===== config.mk =====
export PLATFORM = ihp-sg13g2
export DESIGN_NAME = sync_fifo
export DESIGN_NICKNAME = d
export VERILOG_FILES = /design/src/rtl/fifo_pkg.sv /design/src/rtl/fifo_mem.sv /design/src/rtl/sync_fifo.sv
export SDC_FILE = /design/constraint.sdc
export NUM_CORES = 2
export LEC_CHECK = 0
export ABC_AREA = 1
export BUFFER_PORTS_ARGS = -buffer_cell sg13g2_buf_2
export CORE_MARGIN = 30
export CORE_UTILIZATION = 40
export DETAILED_ROUTE_END_ITERATION = 8
export GPL_ROUTABILITY_DRIVEN = 0
export SLEW_MARGIN = 5
export SYNTH_ARGS = -nofsm -noshare
export SYNTH_HDL_FRONTEND = slang
export SYNTH_HIERARCHICAL = 1
export SYNTH_SLANG_ARGS = --single-unit

===== constraint.sdc =====
create_clock -name clk -period 1.55 [get_ports clk]
set_input_delay 0.31 -clock clk [delete_from_list [all_inputs] [get_ports clk]]
set_output_delay 0.31 -clock clk [all_outputs]
set_load 0.01 [all_outputs]

===== src/rtl/fifo_pkg.sv =====
// Shared defaults and width helpers for the synchronous FIFO and its environment.
package fifo_pkg;
  localparam int DATA_W = 128;
  localparam int DEPTH  = 16;

  typedef logic [DATA_W-1:0] fifo_data_t;

  function automatic int ptr_w(input int depth);
    return (depth > 1) ? $clog2(depth) : 1;
  endfunction

  function automatic int cnt_w(input int depth);
    return $clog2(depth) + 1;
  endfunction
endpackage


===== src/rtl/fifo_mem.sv =====
// Simple dual-port register array with a registered read port; only the read register resets.
module fifo_mem
  import fifo_pkg::*;
#(
  parameter int DATA_W = fifo_pkg::DATA_W,
  parameter int DEPTH  = fifo_pkg::DEPTH,
  parameter int AW     = ptr_w(fifo_pkg::DEPTH)
) (
  input  logic              clk,
  input  logic              rstn,
  input  logic              we,
  input  logic [AW-1:0]     waddr,
  input  logic [DATA_W-1:0] wdata,
  input  logic              re,
  input  logic [AW-1:0]     raddr,
  output logic [DATA_W-1:0] rdata
);
  logic [DATA_W-1:0] mem [DEPTH];

  always_ff @(posedge clk)
    if (we) mem[waddr] <= wdata;

  // Same-address read and write returns the old word (read-before-write).
  always_ff @(posedge clk)
    if (!rstn)   rdata <= '0;
    else if (re) rdata <= mem[raddr];
endmodule


===== src/rtl/sync_fifo.sv =====
// Single-clock FIFO: pointers, occupancy, registered status flags and error pulses around fifo_mem.
module sync_fifo
  import fifo_pkg::*;
#(
  parameter int DATA_W       = fifo_pkg::DATA_W,
  parameter int DEPTH        = fifo_pkg::DEPTH,
  parameter int ALM_FULL_TH  = 2,
  parameter int ALM_EMPTY_TH = 2
) (
  input  logic                       clk,
  input  logic                       rstn,
  input  logic                       i_wren,
  input  logic                       i_rden,
  input  logic [DATA_W-1:0]          i_wrdata,
  output logic                       o_full,
  output logic                       o_alm_full,
  output logic                       o_empty,
  output logic                       o_alm_empty,
  output logic [DATA_W-1:0]          o_rddata,
  output logic [$clog2(DEPTH):0]     o_count,
  output logic                       o_wr_err,
  output logic                       o_rd_err
);
  localparam int AW = ptr_w(DEPTH);
  localparam int CW = cnt_w(DEPTH);

  logic [AW-1:0] wr_ptr, rd_ptr;
  logic [CW-1:0] count_q, count_nxt;
  logic          rd_acc, wr_acc;

  // Acceptance looks only at registered flags, so no input reaches an output combinationally.
  assign rd_acc = i_rden && !o_empty;
  assign wr_acc = i_wren && (!o_full || rd_acc);

  always_comb begin
    count_nxt = count_q;
    if (wr_acc && !rd_acc)      count_nxt = count_q + CW'(1);
    else if (rd_acc && !wr_acc) count_nxt = count_q - CW'(1);
  end

  always_ff @(posedge clk) begin
    if (!rstn) begin
      wr_ptr      <= '0;
      rd_ptr      <= '0;
      count_q     <= '0;
      o_full      <= 1'b0;
      o_alm_full  <= 1'b0;
      o_empty     <= 1'b1;
      o_alm_empty <= 1'b1;
      o_wr_err    <= 1'b0;
      o_rd_err    <= 1'b0;
    end else begin
      if (wr_acc) wr_ptr <= wr_ptr + AW'(1);
      if (rd_acc) rd_ptr <= rd_ptr + AW'(1);
      count_q     <= count_nxt;
      // Flags track the next count so they line up with o_count.
      o_full      <= (count_nxt == CW'(DEPTH));
      o_alm_full  <= (count_nxt >= CW'(DEPTH - ALM_FULL_TH));
      o_empty     <= (count_nxt == '0);
      o_alm_empty <= (count_nxt <= CW'(ALM_EMPTY_TH));
      o_wr_err    <= i_wren && !wr_acc;
      o_rd_err    <= i_rden && o_empty;
    end
  end

  assign o_count = count_q;

  fifo_mem #(.DATA_W(DATA_W), .DEPTH(DEPTH), .AW(AW)) u_mem (
    .clk  (clk),
    .rstn (rstn),
    .we   (wr_acc && rstn),
    .waddr(wr_ptr),
    .wdata(i_wrdata),
    .re   (rd_acc),
    .raddr(rd_ptr),
    .rdata(o_rddata)
  );
endmodule


==> metrics list <==
- Result of the run: finished with violations
* Violated checks: fanout limit, setup timing
- Inserted Diodes: 0
- Cell area after synthesis: 0.209 mm²
- Antenna viol nets, final: 0
- From synthesis to final layout, the design area changed by 24.5%.
* Overall power consumption: 155,000 µW
- Number of distinct library cells after synthesis: 30
- Well Taps: 0
- Vias per Instance: 5.51
- Peak clock frequency supported by timing: 600 MHz
- The net count of the finished layout is around 17,000.
* Top fanout value on the critical path: 7
* Clock Root Buffer: sg13g2_buf_16
- Peak-usage layer in the global routing report: Metal2
- Commonest cells after routing, fill and taps aside: sg13g2_nand2_1 (3,189), sg13g2_tiehi (2,195), sg13g2_dfrbpq_1 (2,193), sg13g2_o21ai_1 (2,085), sg13g2_nand3_1 (1,061)
- The die is 782 µm wide.
- STA classifies the critical path endpoint as a flip-flop.
- For the final database, setup skew stands at 17.1 ps.
- Number of endpoints failing setup at the final stage: 861
* Critical path arrival: 2020 ps
* Final TNS setup: -28,400 ps
- The cell count after synthesis came out at 12,600.
- At the pin with the least slew margin, the transition time is about 320 ps.
- The core region is 0.518 mm².
- Detailed placement finished with a half-perimeter wire length of 340,000 µm.
- Aggregate global-route resource usage: 0.0918
* Power per cell area: ~600 mW/mm²
- In the final layout, the share of cells above drive strength 1 is 0.154.
- The share of total power dissipated in sequential elements is 0.546.
* Nature of the critical path startpoint: flip-flop
- The clock passes through at most 4 buffers.
- Registers take between 0.1 and 0.15 mm².
- Entering global routing, the biggest net connects 17 pins.
- Pins over their fanout limit: 4
- The total overflow left after global routing is 0.
* Maximum VDD drop: 45.6 mV
* Switching component of the power: 28,900 µW
- Die footprint: 0.612 mm²
- Number of maximum-capacitance violations: 0
- Vias in the first global route: roughly 92,000
- For this run, the number of Yosys warnings is 4.
- IO Count: 271
- WL/cell: 27.4 µm
* CTS tree: built
- Inserted Clock Buffers: 344
- Commonest non-fill, non-tap cell in the layout: sg13g2_nand2_1
- Metal4 wire len: about 13,000 µm
- Count of vias placed by the detailed router: 91,600
- After floorplanning, the core was divided into 190 placement rows.
- Post-placement cell count: 16,000
* Source-to-sink clock delay at the later pin of the worst-skew pair: 490 ps
- Type of the most critical hold path: in2reg
- Metal2 Track Usage GR: 0.220
- The share of the Yosys chip area taken by registers is 0.516.
- Height of the die: 782 µm
- Metal2 wire length: 239,000 µm
* Worst-path clk slew: ~30 ps
- Global routing usage on Metal3: 0.152
- For this run, global-route usage on Metal4 was measured as 0.00156.
- Fill cell total of the finished layout: 29,000
- Layout Cells excl Fill: 16,600
* RSZ-0062 raised after global routing: true
* Total Wirelength: 455,000 µm
- After detailed routing, the number of remaining DRC violations is 0.
- The first global-routing pass estimated 671,000 µm of wire.
- Post-route minimum period: 1670 ps
- The number of antenna violations at the first check in global routing came to 2.
- The average instance in the mapped netlist occupies around 17 µm².
- Port Buf Inserts: 270
- Total Metal3 wirelength after detailed routing: 203,000 µm
* Effective utilization at floorplan: 0.403
- Comb power frac: 0.100
* CTS sink cnt: between 2,000 and 2,500
* Startpoint-to-endpoint class of the critical path: reg2reg
- The H-tree generated during clock tree synthesis spans 6 levels.
- STA puts the critical path data required time at around 1900 ps.
* Share of the clock period used by the worst path after layout: 1.07
- Number of endpoints with negative hold slack in the final report: 0
* Switch share: 0.187
- The first TritonRoute pass finished after 5 iterations.
- The multi-input combinational cells in the finished layout cover a total of between 0.07 and 0.08 mm².
* Total internal power: 126,000 µW
- Leakage power: 18.1 µW
- Drt initial violations: about 4,500
- Worst path setup slack after routing: -115 ps
- Worst hold slack: about 160 ps
- Part of the power in the clock network: 0.354
- The synthesized design contains 2,195 register bits.
* Total count of max-transition violations in the final report: 0
- Headroom to the max-slew limit came out at 0.871.
-- per-layer routing --
metal / part of all wire / vias to the layer above
Metal1: - / 48500
Metal2: 0.53 / 41400
Metal3: 0.45 / 1711
Metal4: 0.028 / 11
Metal5: 0.00020 / -
-- metrics by stage --
stage	setup slack (ps)	area (µm²)	utilization
after floorplan	173	224000	-
after global placement	-877	229000	0.441
after detailed placement	-851	229000	0.442
after CTS	-169	255000	0.492
after global routing	-314	260000	0.501
final	-115	260000	0.501
-- what timing repair did --
action                                   CTS  global route
hold endpoints to repair                 589             0
endpoints found under the setup margin  2141          2131
gates resized for setup                  481           368
pin swaps                                 13             9
setup buffers                             71            69
hold buffers                             121             0
-- sequential cells by signal, summed over array words and instances, names as in the netlist --
signal / cells
o_alm_empty: 1
o_alm_full: 1
o_count: 5
o_empty: 1
o_full: 1
o_rd_err: 1
o_wr_err: 1
rd_ptr: 4
u_mem/mem: 2048
u_mem/rdata: 128
wr_ptr: 4
-- worst paths after layout --
kind	start	to	slack, ps	depth (start not counted)
max	o_empty$_SDFF_PN1_	u_mem/mem[4][5]$_DFFE_PP_	-120	15
min	i_wrdata[39]	u_mem/mem[9][39]$_DFFE_PP_	160	3
max reg2reg	o_empty$_SDFF_PN1_	u_mem/mem[4][5]$_DFFE_PP_	-120	15
min reg2reg	u_mem/mem[14][11]$_DFFE_PP_	u_mem/mem[14][11]$_DFFE_PP_	280	2
-- cell usage after synthesis --
master           count  area [µm²]
sg13g2_a21oi_1     524        4750
sg13g2_a21oi_2     103        1500
sg13g2_and2_1        9        81.6
sg13g2_and3_1        1        12.7
sg13g2_buf_1       191        1390
sg13g2_buf_16      128        5810
sg13g2_buf_2        58         526
sg13g2_buf_4       134        1950
sg13g2_buf_8       620       14600
sg13g2_dfrbpq_1   2195      108000
sg13g2_inv_1       630        3430
sg13g2_inv_16        1        34.5
sg13g2_inv_2         4        29.0
sg13g2_inv_4         2        21.8
sg13g2_nand2_1    3280       23800
sg13g2_nand2_2      49         533
sg13g2_nand2b_1    463        4200
sg13g2_nand2b_2     62         900
sg13g2_nand3_1    1061        9630
sg13g2_nand3b_1    126        1600
sg13g2_nand4_1       3        32.7
sg13g2_nor2_1      573        4160
sg13g2_nor2_2      207        2250
sg13g2_nor2b_1      11        99.8
sg13g2_nor2b_2      44         559
sg13g2_nor3_1       12         109
sg13g2_nor3_2        3        49.0
sg13g2_o21ai_1    2085       18900
sg13g2_tiehi         2        14.5
sg13g2_xnor2_1       3        43.5
-- critical path, stage by stage, from the launching register on --
cell	delay (ps)
sg13g2_dfrbpq_2	190
sg13g2_inv_2	30
sg13g2_nand2_2	50
sg13g2_nand2_2	40
sg13g2_nand2_2	90
sg13g2_nor2_2	160
sg13g2_inv_2	80
sg13g2_nor3_2	90
sg13g2_buf_2	120
sg13g2_buf_2	80
sg13g2_nand2_2	80
sg13g2_buf_8	130
sg13g2_buf_16	90
sg13g2_buf_16	80
sg13g2_buf_2	100
sg13g2_o21ai_1	100
-- layout make-up --
cell class / instances / area share
inverters: 637 / 0.0136
tie cells: 2195 / 0.0614
clock buffers: 390 / 0.0681
repair buffers: 2582 / 0.159
flip-flops and latches: 2195 / 0.414
multi-input cells: 8619 / 0.284
-- cells by family after synthesis --
logic type,share of synthesized area
AND/OR/NAND/NOR,0.230
buffers and inverters,0.133
other,0.0000696
AO/OA/AOI/OAI,0.121
XOR/XNOR,0.000209
flip-flops,0.516
-- power by group through the flow --
stage | logic, µW | clock network [µW] | registers [µW]
after floorplan | 10100 | 0 | 84600
after global placement | 14600 | 0 | 84900
after detailed placement | 14800 | 0 | 85000
after CTS | 15200 | 55000 | 84400
after global routing | 17300 | 57100 | 84800
final | 15400 | 54800 | 84400
Note: power is estimated with default switching activity, not from simulation.
